===== config.mk =====
export PLATFORM = ihp-sg13g2
export DESIGN_NAME = coin_feeder
export DESIGN_NICKNAME = d
export VERILOG_FILES = /design/src/rtl/coin_feeder.sv
export SDC_FILE = /design/constraint.sdc
export NUM_CORES = 1
export LEC_CHECK = 0
export ABC_AREA = 1
export BUFFER_PORTS_ARGS = -buffer_cell sg13g2_buf_1
export CAP_MARGIN = 20
export CORE_MARGIN = 24
export CORE_UTILIZATION = 50
export CTS_CLUSTER_DIAMETER = 200
export CTS_CLUSTER_SIZE = 4
export DETAILED_ROUTE_END_ITERATION = 12
export PLACE_DENSITY = 0.73
export SYNTH_ARGS = -nofsm -noshare
export SYNTH_HDL_FRONTEND = slang
export SYNTH_SLANG_ARGS = --single-unit

===== constraint.sdc =====
create_clock -name clk -period 2.1 [get_ports clk]
set_input_delay 0.21 -clock clk [delete_from_list [all_inputs] [get_ports clk]]
set_output_delay 0.21 -clock clk [all_outputs]
set_load 0.05 [all_outputs]

===== src/rtl/coin_feeder.sv =====
`default_nettype none
// +-------------------------------------------------------------------------+
// | coin_feeder : serial coin transmitter and vend checker for the machine  |
// | Revision    : 1.0                                                       |
// +-------------------------------------------------------------------------+
module coin_feeder #(
   parameter int TIMEOUT = 4,
   parameter int CNT_W   = 8
) (
   input  logic             clk,
   input  logic             reset,
   input  logic             req_valid,
   input  logic [1:0]       req_amount,
   output logic             req_ready,
   input  logic [1:0]       choco,
   output logic             coin_out,
   output logic             done,
   output logic [1:0]       dispensed,
   output logic             error,
   output logic [CNT_W-1:0] vend_count
);

   localparam int WAIT_W = $clog2(TIMEOUT + 1);

   typedef enum logic [1:0] {
      S_IDLE = 2'd0,
      S_FEED = 2'd1,
      S_WAIT = 2'd2,
      S_DONE = 2'd3
   } state_t;

   state_t              state_q, state_d;
   logic [1:0]          amt_q, amt_d;
   logic [1:0]          rem_q, rem_d;
   logic [WAIT_W-1:0]   wait_cnt_q, wait_cnt_d;
   logic                coin_out_q, coin_out_d;
   logic                done_q, done_d;
   logic [1:0]          dispensed_q, dispensed_d;
   logic                error_q, error_d;
   logic [CNT_W-1:0]    vend_count_q, vend_count_d;

   always_comb begin
      state_d      = state_q;
      amt_d        = amt_q;
      rem_d        = rem_q;
      wait_cnt_d   = wait_cnt_q;
      dispensed_d  = dispensed_q;
      error_d      = error_q;
      vend_count_d = vend_count_q;

      case (state_q)
         S_IDLE: begin
            if (req_valid) begin
               amt_d = req_amount;
               rem_d = req_amount;
               if (req_amount == 2'd0) begin
                  state_d     = S_DONE;
                  error_d     = 1'b1;
                  dispensed_d = 2'd0;
               end else begin
                  state_d = S_FEED;
               end
            end
         end
         S_FEED: begin
            if (rem_q == 2'd1) begin
               state_d    = S_WAIT;
               wait_cnt_d = WAIT_W'(1);
            end else begin
               rem_d = rem_q - 2'd1;
            end
         end
         S_WAIT: begin
            // A non-zero code ends the wait even if it arrives in the last cycle.
            if (choco != 2'd0) begin
               state_d     = S_DONE;
               dispensed_d = choco;
               error_d     = (choco != amt_q);
            end else if (wait_cnt_q == WAIT_W'(TIMEOUT)) begin
               state_d     = S_DONE;
               dispensed_d = 2'd0;
               error_d     = 1'b1;
            end else begin
               wait_cnt_d = wait_cnt_q + WAIT_W'(1);
            end
         end
         S_DONE: begin
            state_d = S_IDLE;
         end
         default: begin
            state_d = S_IDLE;
         end
      endcase

      if ((state_d == S_DONE) && !error_d && (vend_count_q != {CNT_W{1'b1}})) begin
         vend_count_d = vend_count_q + CNT_W'(1);
      end

      coin_out_d = (state_d == S_FEED);
      done_d     = (state_d == S_DONE);
   end

   always_ff @(posedge clk) begin
      if (reset) begin
         state_q      <= S_IDLE;
         amt_q        <= 2'd0;
         rem_q        <= 2'd0;
         wait_cnt_q   <= '0;
         coin_out_q   <= 1'b0;
         done_q       <= 1'b0;
         dispensed_q  <= 2'd0;
         error_q      <= 1'b0;
         vend_count_q <= '0;
      end else begin
         state_q      <= state_d;
         amt_q        <= amt_d;
         rem_q        <= rem_d;
         wait_cnt_q   <= wait_cnt_d;
         coin_out_q   <= coin_out_d;
         done_q       <= done_d;
         dispensed_q  <= dispensed_d;
         error_q      <= error_d;
         vend_count_q <= vend_count_d;
      end
   end

   assign req_ready  = (state_q == S_IDLE);
   assign coin_out   = coin_out_q;
   assign done       = done_q;
   assign dispensed  = dispensed_q;
   assign error      = error_q;
   assign vend_count = vend_count_q;

endmodule
`default_nettype wire

==> report_table.html, run 1 <==
<table>
<tr><th>Metric</th><th>Value</th></tr>
<tr><th colspan="2">Drt</th></tr>
<tr><td>Post-DRT Antenna Nets</td><td>0</td></tr>
<tr><td>Total via count in the routed design</td><td>~1100</td></tr>
<tr><td>Routed WL</td><td>approximately 4000 µm</td></tr>
<tr><td>1st-pass router iterations</td><td>5</td></tr>
<tr><td>Drt first-iter violations</td><td>111</td></tr>
<tr><td>Per-cell routed wire length</td><td>19.6 µm</td></tr>
<tr><td>DR DRC count</td><td>0</td></tr>
<tr><td>Vias per cell</td><td>5.39</td></tr>
<tr><th colspan="2">Setup path</th></tr>
<tr><td>Worst Setup SP</td><td>vend_count[0]$_SDFFE_PP0P_</td></tr>
<tr><td>Category of the worst setup path launch point</td><td>flip-flop</td></tr>
<tr><td>Worst r2r dst</td><td>vend_count[3]$_SDFFE_PP0P_</td></tr>
<tr><td>FF-to-FF Start</td><td>vend_count[0]$_SDFFE_PP0P_</td></tr>
<tr><td>Critical path class</td><td>flip-flop to flip-flop</td></tr>
<tr><td>Critical Path End Type</td><td>flip-flop</td></tr>
<tr><td>Data arrival time of the critical path</td><td>1.33 ns</td></tr>
<tr><td>Crit path cell chain</td><td>nand2_2, nor3_2, nand3_1, nor3_2, nor2_2, nand3_1, nand2_1, nor2_1</td></tr>
<tr><td>Worst Path Max Fanout</td><td>5</td></tr>
<tr><td>Peak per-stage delay on the critical path</td><td>0.25 ns</td></tr>
<tr><td>Required time worst endpoint</td><td>2.18 ns</td></tr>
<tr><td>Length in cells of the worst reg-to-reg path</td><td>8</td></tr>
<tr><td>Worst-case register-to-register setup slack</td><td>0.85 ns</td></tr>
<tr><td>Library cell contributing the largest single delay on the critical path</td><td>dfrbpq_1</td></tr>
<tr><th colspan="2">Cells and area</th></tr>
<tr><td>Area taken by flip-flops and latches</td><td>between 0.001 and 0.0015 mm²</td></tr>
<tr><td>Area of the multi-input gates</td><td>976 µm²</td></tr>
<tr><td>Area added between synthesis and finish</td><td>16.0%</td></tr>
<tr><td>Ratio of cells with drive above 1 in the final layout</td><td>0.122</td></tr>
<tr><td>Fill count</td><td>230</td></tr>
<tr><td>Final nets</td><td>212</td></tr>
<tr><td>Antenna Diode Count</td><td>0</td></tr>
<tr><th colspan="2">GRT</th></tr>
<tr><td>Global-route total usage across every layer</td><td>0.0474</td></tr>
<tr><td>Largest net degree at the start of global routing</td><td>9</td></tr>
<tr><td>Wire length of the first global-routing pass</td><td>between 6000 and 7000 µm</td></tr>
<tr><td>Overall overflow remaining after global route</td><td>0</td></tr>
<tr><td>Via count of the first global-routing pass</td><td>approximately 1100</td></tr>
<tr><td>Number of antenna violations at the first check in global routing</td><td>0</td></tr>
<tr><th colspan="2">CTS</th></tr>
<tr><td>CTS tree</td><td>done</td></tr>
<tr><td>CTS max path bufs</td><td>2</td></tr>
<tr><td>Number of buffers added to fix hold violations after cts</td><td>0</td></tr>
<tr><td>Post-cts repair resize count</td><td>0</td></tr>
<tr><td>Clock slew at reported path FFs</td><td>0.07 ns</td></tr>
<tr><td>Cell at the root of the clock tree</td><td>buf_2</td></tr>
<tr><td>Clk Latency, worst-skew pair</td><td>0.20 ns</td></tr>
<tr><td>H-tree depth</td><td>2</td></tr>
<tr><td>TritonCTS Buffers</td><td>5</td></tr>
<tr><td>Sink Count</td><td>22</td></tr>
<tr><td># Post-CTS Setup Buffers</td><td>0</td></tr>
<tr><th colspan="2">STA</th></tr>
<tr><td>Max-fanout violation count</td><td>0</td></tr>
<tr><td>Final worst clock skew</td><td>between 0.009 and 0.01 ns</td></tr>
<tr><td>Final count of negative-setup-slack endpoints</td><td>0</td></tr>
<tr><td>Share of the cycle needed by the critical path after routing</td><td>0.597</td></tr>
<tr><td>Upper clock frequency limit</td><td>798 MHz</td></tr>
<tr><td>Final total negative setup slack</td><td>0 ns</td></tr>
<tr><td>RSZ-0062 raised after global routing</td><td>false</td></tr>
<tr><td>Transition at the pin with the smallest max-transition slack</td><td>0.264 ns</td></tr>
<tr><td>Pins over their slew limit</td><td>0</td></tr>
<tr><td>Final count of hold timing violations</td><td>0</td></tr>
<tr><td>Final hold slack</td><td>between 0.15 and 0.2 ns</td></tr>
<tr><td>Relative slew slack</td><td>0.895</td></tr>
<tr><td>Time the final worst path needs with I/O delays and setup</td><td>around 1.3 ns</td></tr>
<tr><th colspan="2">Worst hold path</th></tr>
<tr><td>Hold EP</td><td>amt_q[0]$_SDFFE_PP0P_</td></tr>
<tr><td>Path class of the lowest-slack min-delay path</td><td>input port to flip-flop</td></tr>
<tr><td>Depth of the worst hold-timing path</td><td>3</td></tr>
<tr><td>Worst min-delay path startpoint</td><td>req_amount[0]</td></tr>
<tr><th colspan="2">Place</th></tr>
<tr><td>Global placer's final weighted congestion</td><td>0.472</td></tr>
<tr><td>Port bufs</td><td>20</td></tr>
<tr><td>Detailed Place HPWL</td><td>3270 µm</td></tr>
<tr><th colspan="2">Status</th></tr>
<tr><td>Status</td><td>finished, final reports clean</td></tr>
<tr><th colspan="2">Synthesis</th></tr>
<tr><td>Largest cells by area after synthesis</td><td>dfrbpq_1 (49%), nand2_1 (9.2%), nor2_1 (7.5%)</td></tr>
<tr><td>Count of state elements after synthesis</td><td>22</td></tr>
<tr><td>Total of warnings raised by yosys</td><td>1</td></tr>
<tr><td>Library cells used by synthesis</td><td>25</td></tr>
<tr><td>Share of Yosys cell area claimed by the top area cell type</td><td>0.487</td></tr>
<tr><td>Post-synthesis instance area</td><td>0.00221 mm²</td></tr>
<tr><td>Gate count of the mapped netlist</td><td>157</td></tr>
<tr><td>Biggest area consumer among synthesized cells</td><td>dfrbpq_1</td></tr>
<tr><td>Post-synthesis sequential area ratio</td><td>0.487</td></tr>
<tr><td>Synth Area per Inst</td><td>14.1 µm²</td></tr>
<tr><th colspan="2">Floorplanning</th></tr>
<tr><td>Area of the die</td><td>0.0131 mm²</td></tr>
<tr><td>Horizontal die dimension</td><td>115 µm</td></tr>
<tr><td>Initial standard-cell utilization of the core</td><td>0.552</td></tr>
<tr><td>Core box area</td><td>0.00401 mm²</td></tr>
<tr><td>Chip Height</td><td>115 µm</td></tr>
<tr><td>Top-level I/O count</td><td>21</td></tr>
<tr><td>Site Rows</td><td>16</td></tr>
<tr><td>Tapcell Cnt</td><td>0</td></tr>
<tr><th colspan="2">Power and ir drop</th></tr>
<tr><td>VDD IR max</td><td>slightly above 3 mV</td></tr>
<tr><td>Post-layout total power</td><td>slightly above 900 µW</td></tr>
<tr><td>Leak pwr</td><td>0.0965 µW</td></tr>
<tr><td>Power density over cell area</td><td>356 mW/mm²</td></tr>
<tr><th colspan="2">Run</th></tr>
<tr><td>Count of maximum capacitance violations</td><td>0</td></tr>
</table>
through the flow:
step	instances	util	area, µm²	worst slack (ns)
floorplan	178	-	2360	0.933
global placement	198	0.626	2510	0.919
detailed placement	198	0.626	2510	0.876
CTS	205	0.640	2570	0.851
global route	205	0.640	2570	0.695
finish	205	0.640	2570	0.847
cells in the mapped netlist:
library cell,instances
o21ai_1,3
inv_4,2
nor3_1,4
xnor2_1,1
tiehi,1
nand2_2,3
and2_1,2
nor2_1,23
nand4_1,1
and3_1,1
nand3_1,8
nor3_2,3
buf_1,1
a21oi_1,16
nand2b_1,2
nor2b_2,1
nor2b_1,3
inv_1,17
nand2_1,28
a221oi_1,2
dfrbpq_1,22
a21o_1,1
inv_2,4
nor2_2,7
a22oi_1,1
flip-flops by register name, indices dropped and copies added, names as in the netlist:
signal      cells
amt_q           2
coin_out        1
dispensed       2
done            1
error           1
rem_q           2
state_q         2
vend_count      8
wait_cnt_q      3
cells in the final DEF (no fill, tap or decap), drive strengths merged:
| cell | netlist | layout |
|---|---|---|
| a21o | 1 | 1 |
| a21oi | 16 | 16 |
| a221oi | 2 | 2 |
| a22oi | 1 | 1 |
| and2 | 2 | 2 |
| and3 | 1 | 1 |
| buf | 1 | 26 |
| dfrbpq | 22 | 22 |
| inv | 23 | 25 |
| nand2 | 31 | 31 |
| nand2b | 2 | 2 |
| nand3 | 8 | 8 |
| nand4 | 1 | 1 |
| nor2 | 30 | 30 |
| nor2b | 4 | 4 |
| nor3 | 7 | 7 |
| o21ai | 3 | 3 |
| tiehi | 1 | 22 |
| xnor2 | 1 | 1 |
worst max-delay path by stage:
stage                     cells past startpoint  slack [ns]                         end
after floorplan                               8        0.93  vend_count[6]$_SDFFE_PP0P_
after global placement                       10        0.92  vend_count[7]$_SDFFE_PP0P_
after detailed placement                      8        0.88  vend_count[3]$_SDFFE_PP0P_
after CTS                                     8        0.85  vend_count[3]$_SDFFE_PP0P_
after global routing                          8        0.70  vend_count[3]$_SDFFE_PP0P_
final                                         8        0.85  vend_count[3]$_SDFFE_PP0P_
power by group:
group	internal (µW)	switching, µW
logic	42.3	110
registers	605	16.5
clock network	50.5	89.3
cell families after synthesis:
group / after synthesis / synth area share
AOI/OAI and AO/OA: 23 / 0.102
xor gates and xnor gates: 1 / 0.00656
buffers and inverters: 24 / 0.0681
DFF: 22 / 0.487
other: 1 / 0.00328
and+or+nand+nor: 86 / 0.333
per-layer routing:
metal	global-route usage	vias to the layer above	wire length (µm)	part of all wire
Metal5	0	-	1	0.00025
Metal4	0	2	170	0.042
Metal2	0.122	477	2040	0.51
Metal3	0.0734	34	1810	0.45
Metal1	-	591	-	-
area by class of cell:
cell class / count / area share
Clock buffer: 5 / 0.0177
Clock inverter: 2 / 0.00424
Inverter: 23 / 0.0559
Multi-Input combinational cell: 110 / 0.380
Sequential cell: 22 / 0.420
Tie cell: 22 / 0.0622
Timing Repair Buffer: 21 / 0.0594
worst max-delay path, delay by kind of cell (launching register included):
| kind | cells | cell delay (ns) |
|---|---|---|
| flops | 1 | 0.25 |
| simple gates | 8 | 0.89 |
Note: power is estimated with default switching activity, not from simulation.
==> inputs of run 2 (changes only) <==
Clock period 2.1 ns to 1.3 ns, I/O delays scaled along.
==> report_table.html, run 2 (synthesis gave the netlist of run 1 again) <==
<table>
<tr><th>Metric</th><th>Value</th></tr>
<tr><th colspan="2">GRT</th></tr>
<tr><td>Largest net degree at the start of global routing</td><td>9</td></tr>
<tr><td>Overall overflow remaining after global route</td><td>0</td></tr>
<tr><td>Wire length of the first global-routing pass</td><td>6480 µm</td></tr>
<tr><td>Via count of the first global-routing pass</td><td>1116</td></tr>
<tr><td>Number of antenna violations at the first check in global routing</td><td>0</td></tr>
<tr><td>Global-route total usage across every layer</td><td>0.0455</td></tr>
<tr><th colspan="2">Place</th></tr>
<tr><td>Detailed Place HPWL</td><td>3190 µm</td></tr>
<tr><td>Post-Place Worst Slack</td><td>0.136 ns</td></tr>
<tr><td>Global placer's final weighted congestion</td><td>0.471</td></tr>
<tr><td>Port bufs</td><td>20</td></tr>
<tr><td>Placed cell areas</td><td>between 0.002 and 0.003 mm²</td></tr>
<tr><th colspan="2">Setup path</th></tr>
<tr><td>Critical Path End Type</td><td>flip-flop</td></tr>
<tr><td>Peak per-stage delay on the critical path</td><td>0.25 ns</td></tr>
<tr><td>Critical path class</td><td>flip-flop to flip-flop</td></tr>
<tr><td>Category of the worst setup path launch point</td><td>flip-flop</td></tr>
<tr><td>Required time worst endpoint</td><td>1.37 ns</td></tr>
<tr><td>Crit path cell chain</td><td>inv_2, nor2_2, inv_2, nand2_1, nor2b_1, inv_1, nand2_2, nor2_2, nand3_1, a21oi_1</td></tr>
<tr><td>Buffers plus inverters on the worst setup path</td><td>3</td></tr>
<tr><td>Family with the most delay on the worst path</td><td>simple AND/OR/NAND/NOR gates</td></tr>
<tr><td>Library cell contributing the largest single delay on the critical path</td><td>dfrbpq_1</td></tr>
<tr><td>Worst Path Max Fanout</td><td>5</td></tr>
<tr><td>Data arrival time of the critical path</td><td>1.24 ns</td></tr>
<tr><th colspan="2">Drt</th></tr>
<tr><td>Post-DRT Antenna Nets</td><td>0</td></tr>
<tr><td>Total via count in the routed design</td><td>~1100</td></tr>
<tr><td>Routed WL</td><td>3900 µm</td></tr>
<tr><td>DR DRC count</td><td>0</td></tr>
<tr><td>1st-pass router iterations</td><td>4</td></tr>
<tr><td>Drt first-iter violations</td><td>~110</td></tr>
<tr><td>Per-cell routed wire length</td><td>18.8 µm</td></tr>
<tr><td>Vias per cell</td><td>5.15</td></tr>
<tr><th colspan="2">STA</th></tr>
<tr><td>Final count of hold timing violations</td><td>0</td></tr>
<tr><td>RSZ-0062 raised after global routing</td><td>false</td></tr>
<tr><td>Relative slew slack</td><td>0.907</td></tr>
<tr><td>Time the final worst path needs with I/O delays and setup</td><td>1.17 ns</td></tr>
<tr><td>Final total negative setup slack</td><td>0 ns</td></tr>
<tr><td>Upper clock frequency limit</td><td>854 MHz</td></tr>
<tr><td>Pins over their slew limit</td><td>0</td></tr>
<tr><td>Transition at the pin with the smallest max-transition slack</td><td>0.233 ns</td></tr>
<tr><td>Share of the cycle needed by the critical path after routing</td><td>0.900</td></tr>
<tr><td>Final worst clock skew</td><td>0.0119 ns</td></tr>
<tr><td>Worst Slack Setup Final</td><td>approximately 0.13 ns</td></tr>
<tr><td>Max-fanout violation count</td><td>0</td></tr>
<tr><td>Final count of negative-setup-slack endpoints</td><td>0</td></tr>
<tr><td>Final hold slack</td><td>0.125 ns</td></tr>
<tr><th colspan="2">Cells and area</th></tr>
<tr><td>Fill count</td><td>roughly 220</td></tr>
<tr><td>Final nets</td><td>215</td></tr>
<tr><td>Final design area excluding fillers</td><td>0.00259 mm²</td></tr>
<tr><td>Max reg flops</td><td>8</td></tr>
<tr><td>Ratio of cells with drive above 1 in the final layout</td><td>0.125</td></tr>
<tr><td>Highest-count cells in the layout ignoring fill and taps</td><td>nand2_1 (28), buf_1 (24), nor2_1 (23)</td></tr>
<tr><td>Most frequent standard cell in the layout excluding fill and tap cells</td><td>nand2_1</td></tr>
<tr><td>Area added between synthesis and finish</td><td>17.1%</td></tr>
<tr><td>Antenna Diode Count</td><td>0</td></tr>
<tr><th colspan="2">CTS</th></tr>
<tr><td>H-tree depth</td><td>2</td></tr>
<tr><td>CTS tree</td><td>done</td></tr>
<tr><td>CTS max path bufs</td><td>2</td></tr>
<tr><td>TritonCTS Buffers</td><td>5</td></tr>
<tr><td>Number of buffers added to fix hold violations after cts</td><td>0</td></tr>
<tr><td>Sink Count</td><td>22</td></tr>
<tr><td># Post-CTS Setup Buffers</td><td>0</td></tr>
<tr><td>Clock slew at reported path FFs</td><td>0.07 ns</td></tr>
<tr><td>Cell at the root of the clock tree</td><td>buf_2</td></tr>
<tr><td>Clk Latency, worst-skew pair</td><td>~0.19 ns</td></tr>
<tr><th colspan="2">Power and ir drop</th></tr>
<tr><td>Power density over cell area</td><td>570 mW/mm²</td></tr>
<tr><td>Post-layout total power</td><td>1470 µW</td></tr>
<tr><td>Leak pwr</td><td>0.0961 µW</td></tr>
<tr><td>VDD IR max</td><td>3.91 mV</td></tr>
<tr><th colspan="2">Floorplanning</th></tr>
<tr><td>Chip Height</td><td>115 µm</td></tr>
<tr><td>Core box area</td><td>around 0.004 mm²</td></tr>
<tr><td>Horizontal die dimension</td><td>115 µm</td></tr>
<tr><td>Site Rows</td><td>16</td></tr>
<tr><td>Tapcell Cnt</td><td>0</td></tr>
<tr><td>Initial standard-cell utilization of the core</td><td>0.552</td></tr>
<tr><td>Area of the die</td><td>approximately 0.013 mm²</td></tr>
<tr><td>Top-level I/O count</td><td>21</td></tr>
<tr><th colspan="2">Status</th></tr>
<tr><td>Status</td><td>finished, final reports clean</td></tr>
<tr><th colspan="2">Run</th></tr>
<tr><td>Count of maximum capacitance violations</td><td>0</td></tr>
<tr><th colspan="2">Worst hold path</th></tr>
<tr><td>Path class of the lowest-slack min-delay path</td><td>input port to flip-flop</td></tr>
</table>
==> run 2: cell type report <==
class	count	area (µm²)	area share
inverter	23	143	0.0554
clock inverter	2	10.9	0.00420
timing repair buffer	24	174	0.0673
clock buffer	5	45.4	0.0175
sequential	22	1080	0.417
multi-input combinational	110	976	0.377
tie	22	160	0.0617
==> run 2: repair_timing <==
| action | in CTS | in global routing |
|---|---|---|
| hold endpoints to repair | 0 | 0 |
| setup endpoints to repair | 0 | 6 |
| resized for setup | 0 | 1 |
==> run 2: routing by layer <==
layer   track usage  up-vias  routed length (µm)
Metal1            -      596                   -
Metal2        0.110      457                1970
Metal3       0.0757       18                1840
Metal4            0        0                  87
Metal5            0        -                   0
==> run 2: worst min-delay path: cells and delay by family <==
kind                   cells  cell delay (ns)
AO/OA/AOI/OAI              1             0.06
buffers and inverters      2             0.11
==> run 2: worst paths after layout <==
| check | from | to | slack (ns) | depth (start not counted) |
|---|---|---|---|---|
| max | state_q[1]$_SDFF_PP0_ | vend_count[6]$_SDFFE_PP0P_ | 0.13 | 10 |
| min | req_amount[0] | amt_q[0]$_SDFFE_PP0P_ | 0.12 | 3 |
| max reg2reg | state_q[1]$_SDFF_PP0_ | vend_count[6]$_SDFFE_PP0P_ | 0.13 | 10 |
| min reg2reg | vend_count[3]$_SDFFE_PP0P_ | vend_count[3]$_SDFFE_PP0P_ | 0.31 | 2 |
==> run 2: where the power goes <==
part           total (µW)  switching (µW)  internal, µW
logic                 245             175          70.2
registers            1000            26.9           978
clock network         225             143          81.7
==> run 2: per-stage QoR <==
step | instances | utilization
3_5_place_dp | 201 | 0.632
5_1_grt | 208 | 0.646
2_1_floorplan | 178 | -
3_3_place_gp | 201 | 0.632
6_report | 208 | 0.646
4_1_cts | 208 | 0.646
==> inputs of run 3 (changes only) <==
--- a/config.mk
+++ b/config.mk
@@ -16,2 +16,3 @@
 export PLACE_DENSITY = 0.73
+export SETUP_SLACK_MARGIN = 0.4
 export SYNTH_ARGS = -nofsm -noshare
==> constraint.sdc (replaced) <==
create_clock -name clk -period 1.3 [get_ports clk]
set_input_delay 0.195 -clock clk [delete_from_list [all_inputs] [get_ports clk]]
set_output_delay 0.195 -clock clk [all_outputs]
set_load 0.05 [all_outputs]
==> report_table.html, run 3 (synthesis gave the netlist of run 1 again) <==
<table>
<tr><th>Metric</th><th>Value</th></tr>
<tr><th colspan="2">CTS</th></tr>
<tr><td>Clock slew at reported path FFs</td><td>0.08 ns</td></tr>
<tr><td>H-tree depth</td><td>2</td></tr>
<tr><td>Clk Latency, worst-skew pair</td><td>roughly 0.20 ns</td></tr>
<tr><td>CTS tree</td><td>done</td></tr>
<tr><td>Sink Count</td><td>22</td></tr>
<tr><td>Cell at the root of the clock tree</td><td>buf_2</td></tr>
<tr><td>TritonCTS Buffers</td><td>5</td></tr>
<tr><td>CTS max path bufs</td><td>2</td></tr>
<tr><th colspan="2">Cells and area</th></tr>
<tr><td>Final nets</td><td>235</td></tr>
<tr><td>Most frequent standard cell in the layout excluding fill and tap cells</td><td>buf_1</td></tr>
<tr><td>Max reg flops</td><td>8</td></tr>
<tr><td>Area added between synthesis and finish</td><td>31.3%</td></tr>
<tr><td>Highest-count cells in the layout ignoring fill and taps</td><td>buf_1 (37), tiehi (22), nor2_1 (20), nand2_1 (20), inv_1 (16)</td></tr>
<tr><td>Final instance count without filler cells</td><td>229</td></tr>
<tr><td>Antenna Diode Count</td><td>0</td></tr>
<tr><td>Ratio of cells with drive above 1 in the final layout</td><td>0.288</td></tr>
<tr><td>Final design area excluding fillers</td><td>0.00290 mm²</td></tr>
<tr><th colspan="2">Setup path</th></tr>
<tr><td>Library cell contributing the largest single delay on the critical path</td><td>dfrbpq_2</td></tr>
<tr><td>Data arrival time of the critical path</td><td>1.20 ns</td></tr>
<tr><td>Crit path cell chain</td><td>inv_2, nor2_2, buf_2, nand2_2, a21oi_2, nand2_2, nor2_2, buf_8, nand2b_1, nand2_1, nor2_1</td></tr>
<tr><td>Buffers plus inverters on the worst setup path</td><td>3</td></tr>
<tr><td>Length in cells of the worst reg-to-reg path</td><td>11</td></tr>
<tr><td>Worst-case register-to-register setup slack</td><td>0.18 ns</td></tr>
<tr><td>Capture point of the worst path</td><td>vend_count[1]$_SDFFE_PP0P_</td></tr>
<tr><td>Worst Setup SP</td><td>state_q[1]$_SDFF_PP0_</td></tr>
<tr><td>FF-to-FF Start</td><td>state_q[1]$_SDFF_PP0_</td></tr>
<tr><td>Critical Path End Type</td><td>flip-flop</td></tr>
<tr><td>Family with the most delay on the worst path</td><td>simple AND/OR/NAND/NOR gates</td></tr>
<tr><td>Peak per-stage delay on the critical path</td><td>~0.23 ns</td></tr>
<tr><td>Required time worst endpoint</td><td>~1.4 ns</td></tr>
<tr><td>Critical path class</td><td>flip-flop to flip-flop</td></tr>
<tr><td>Worst r2r dst</td><td>vend_count[1]$_SDFFE_PP0P_</td></tr>
<tr><td>Category of the worst setup path launch point</td><td>flip-flop</td></tr>
<tr><td>Crit. path cell count</td><td>11</td></tr>
<tr><td>Worst Path Max Fanout</td><td>7</td></tr>
<tr><th colspan="2">Place</th></tr>
<tr><td>Placed cell areas</td><td>~0.0025 mm²</td></tr>
<tr><td>Global placer's final weighted congestion</td><td>0.471</td></tr>
<tr><td>Cell total after placement</td><td>200</td></tr>
<tr><td>Detailed Place HPWL</td><td>between 3000 and 4000 µm</td></tr>
<tr><td>Port bufs</td><td>20</td></tr>
<tr><td>Post-Place Worst Slack</td><td>0.103 ns</td></tr>
<tr><th colspan="2">Floorplanning</th></tr>
<tr><td>Tapcell Cnt</td><td>0</td></tr>
<tr><td>Chip Height</td><td>115 µm</td></tr>
<tr><td>Site Rows</td><td>16</td></tr>
<tr><td>Top-level I/O count</td><td>21</td></tr>
<tr><td>Initial standard-cell utilization of the core</td><td>0.552</td></tr>
<tr><td>Horizontal die dimension</td><td>115 µm</td></tr>
<tr><td>Area of the die</td><td>0.0131 mm²</td></tr>
<tr><td>Core box area</td><td>0.00401 mm²</td></tr>
<tr><th colspan="2">STA</th></tr>
<tr><td>Final count of negative-setup-slack endpoints</td><td>0</td></tr>
<tr><td>Transition at the pin with the smallest max-transition slack</td><td>0.230 ns</td></tr>
<tr><td>Worst Slack Setup Final</td><td>0.181 ns</td></tr>
<tr><td>Final worst clock skew</td><td>0.0177 ns</td></tr>
<tr><td>Final total negative setup slack</td><td>0 ns</td></tr>
<tr><td>Share of the cycle needed by the critical path after routing</td><td>0.861</td></tr>
<tr><td>Relative slew slack</td><td>0.908</td></tr>
<tr><td>Time the final worst path needs with I/O delays and setup</td><td>1.12 ns</td></tr>
<tr><td>Upper clock frequency limit</td><td>894 MHz</td></tr>
<tr><td>Max-fanout violation count</td><td>0</td></tr>
<tr><td>Final count of hold timing violations</td><td>0</td></tr>
<tr><td>Pins over their slew limit</td><td>0</td></tr>
<tr><td>RSZ-0062 raised after global routing</td><td>true</td></tr>
<tr><th colspan="2">Drt</th></tr>
<tr><td>Per-cell routed wire length</td><td>18.6 µm</td></tr>
<tr><td>Routed WL</td><td>4260 µm</td></tr>
<tr><td>Post-DRT Antenna Nets</td><td>0</td></tr>
<tr><td>Drt first-iter violations</td><td>101</td></tr>
<tr><td>1st-pass router iterations</td><td>4</td></tr>
<tr><td>Vias per cell</td><td>5.02</td></tr>
<tr><td>Total via count in the routed design</td><td>between 1000 and 1500</td></tr>
<tr><td>DR DRC count</td><td>0</td></tr>
<tr><th colspan="2">Power and ir drop</th></tr>
<tr><td>Power density over cell area</td><td>541 mW/mm²</td></tr>
<tr><td>Leak pwr</td><td>0.0801 µW</td></tr>
<tr><td>VDD IR max</td><td>4.83 mV</td></tr>
<tr><th colspan="2">GRT</th></tr>
<tr><td>Via count of the first global-routing pass</td><td>between 1000 and 1500</td></tr>
<tr><td>Number of antenna violations at the first check in global routing</td><td>0</td></tr>
<tr><td>Overall overflow remaining after global route</td><td>0</td></tr>
<tr><td>Global-route total usage across every layer</td><td>0.0456</td></tr>
<tr><td>Wire length of the first global-routing pass</td><td>6570 µm</td></tr>
<tr><td>Largest net degree at the start of global routing</td><td>9</td></tr>
<tr><th colspan="2">Worst hold path</th></tr>
<tr><td>Path class of the lowest-slack min-delay path</td><td>input port to flip-flop</td></tr>
<tr><th colspan="2">Status</th></tr>
<tr><td>Status</td><td>finished, final reports clean</td></tr>
<tr><th colspan="2">Run</th></tr>
<tr><td>Count of maximum capacitance violations</td><td>0</td></tr>
</table>
-- run 3: changes by cell type in the layout (fill, tap and decap cells not counted), sizes merged --
cell / previous run / this run
buf: 29 / 50
-- run 3: repair_timing --
| item | 4_1_cts | 5_1_grt |
|---|---|---|
| hold endpoints to repair | 0 | 0 |
| setup buffers | 13 | 8 |
| hold buffers | 0 | 0 |
| resized for setup | 22 | 10 |
| cloned | 0 | 0 |
| pin swaps | 20 | 10 |
| endpoints found under the setup margin | 17 | 22 |
-- run 3: where the power goes --
part | switching (µW) | internal, µW | total, µW
clock network | 145 | 90.1 | 235
logic | 209 | 118 | 328
registers | 27.7 | 982 | 1010
-- run 3: through the flow --
step	utilization	total power [µW]	hold WS, ns
after floorplan	-	1210	0.251
after global placement	0.636	1270	0.293
after detailed placement	0.636	1270	0.298
after CTS	0.701	1550	0.166
after global routing	0.725	1640	0.178
final	0.725	1570	0.172
-- run 3: worst min path at each step --
stage,from,end,slack (ns),cells past startpoint
floorplan,reset,amt_q[1]$_SDFFE_PP0P_,0.25,1
global placement,vend_count[3]$_SDFFE_PP0P_,vend_count[3]$_SDFFE_PP0P_,0.29,2
detailed placement,vend_count[3]$_SDFFE_PP0P_,vend_count[3]$_SDFFE_PP0P_,0.30,2
CTS,req_amount[0],amt_q[0]$_SDFFE_PP0P_,0.17,3
global route,req_amount[0],amt_q[0]$_SDFFE_PP0P_,0.18,3
finish,req_amount[0],amt_q[0]$_SDFFE_PP0P_,0.17,3
-- run 3: tightest hold or removal path, stage by stage --
cell and delay (ns):
buf_1 0.07, inv_1 0.04, a21oi_1 0.05
-- run 3: layout make-up --
| cell class | count | area, µm² |
|---|---|---|
| Sequential cell | 22 | 1090 |
| Tie cell | 22 | 160 |
| Timing Repair Buffer | 44 | 363 |
| Clock inverter | 2 | 10.9 |
| Clock buffer | 6 | 52.6 |
| Fill cell | 207 | 1100 |
| Multi-Input combinational cell | 110 | 1080 |
| Inverter | 23 | 149 |
-- run 3: layer usage --
| metal | global-route usage | share of wire | wire [µm] |
|---|---|---|---|
| Metal3 | 0.0723 | 0.42 | 1800 |
| Metal4 | 0 | 0.019 | 81 |
| Metal5 | 0 | 0.0012 | 5 |
| Metal2 | 0.115 | 0.56 | 2380 |
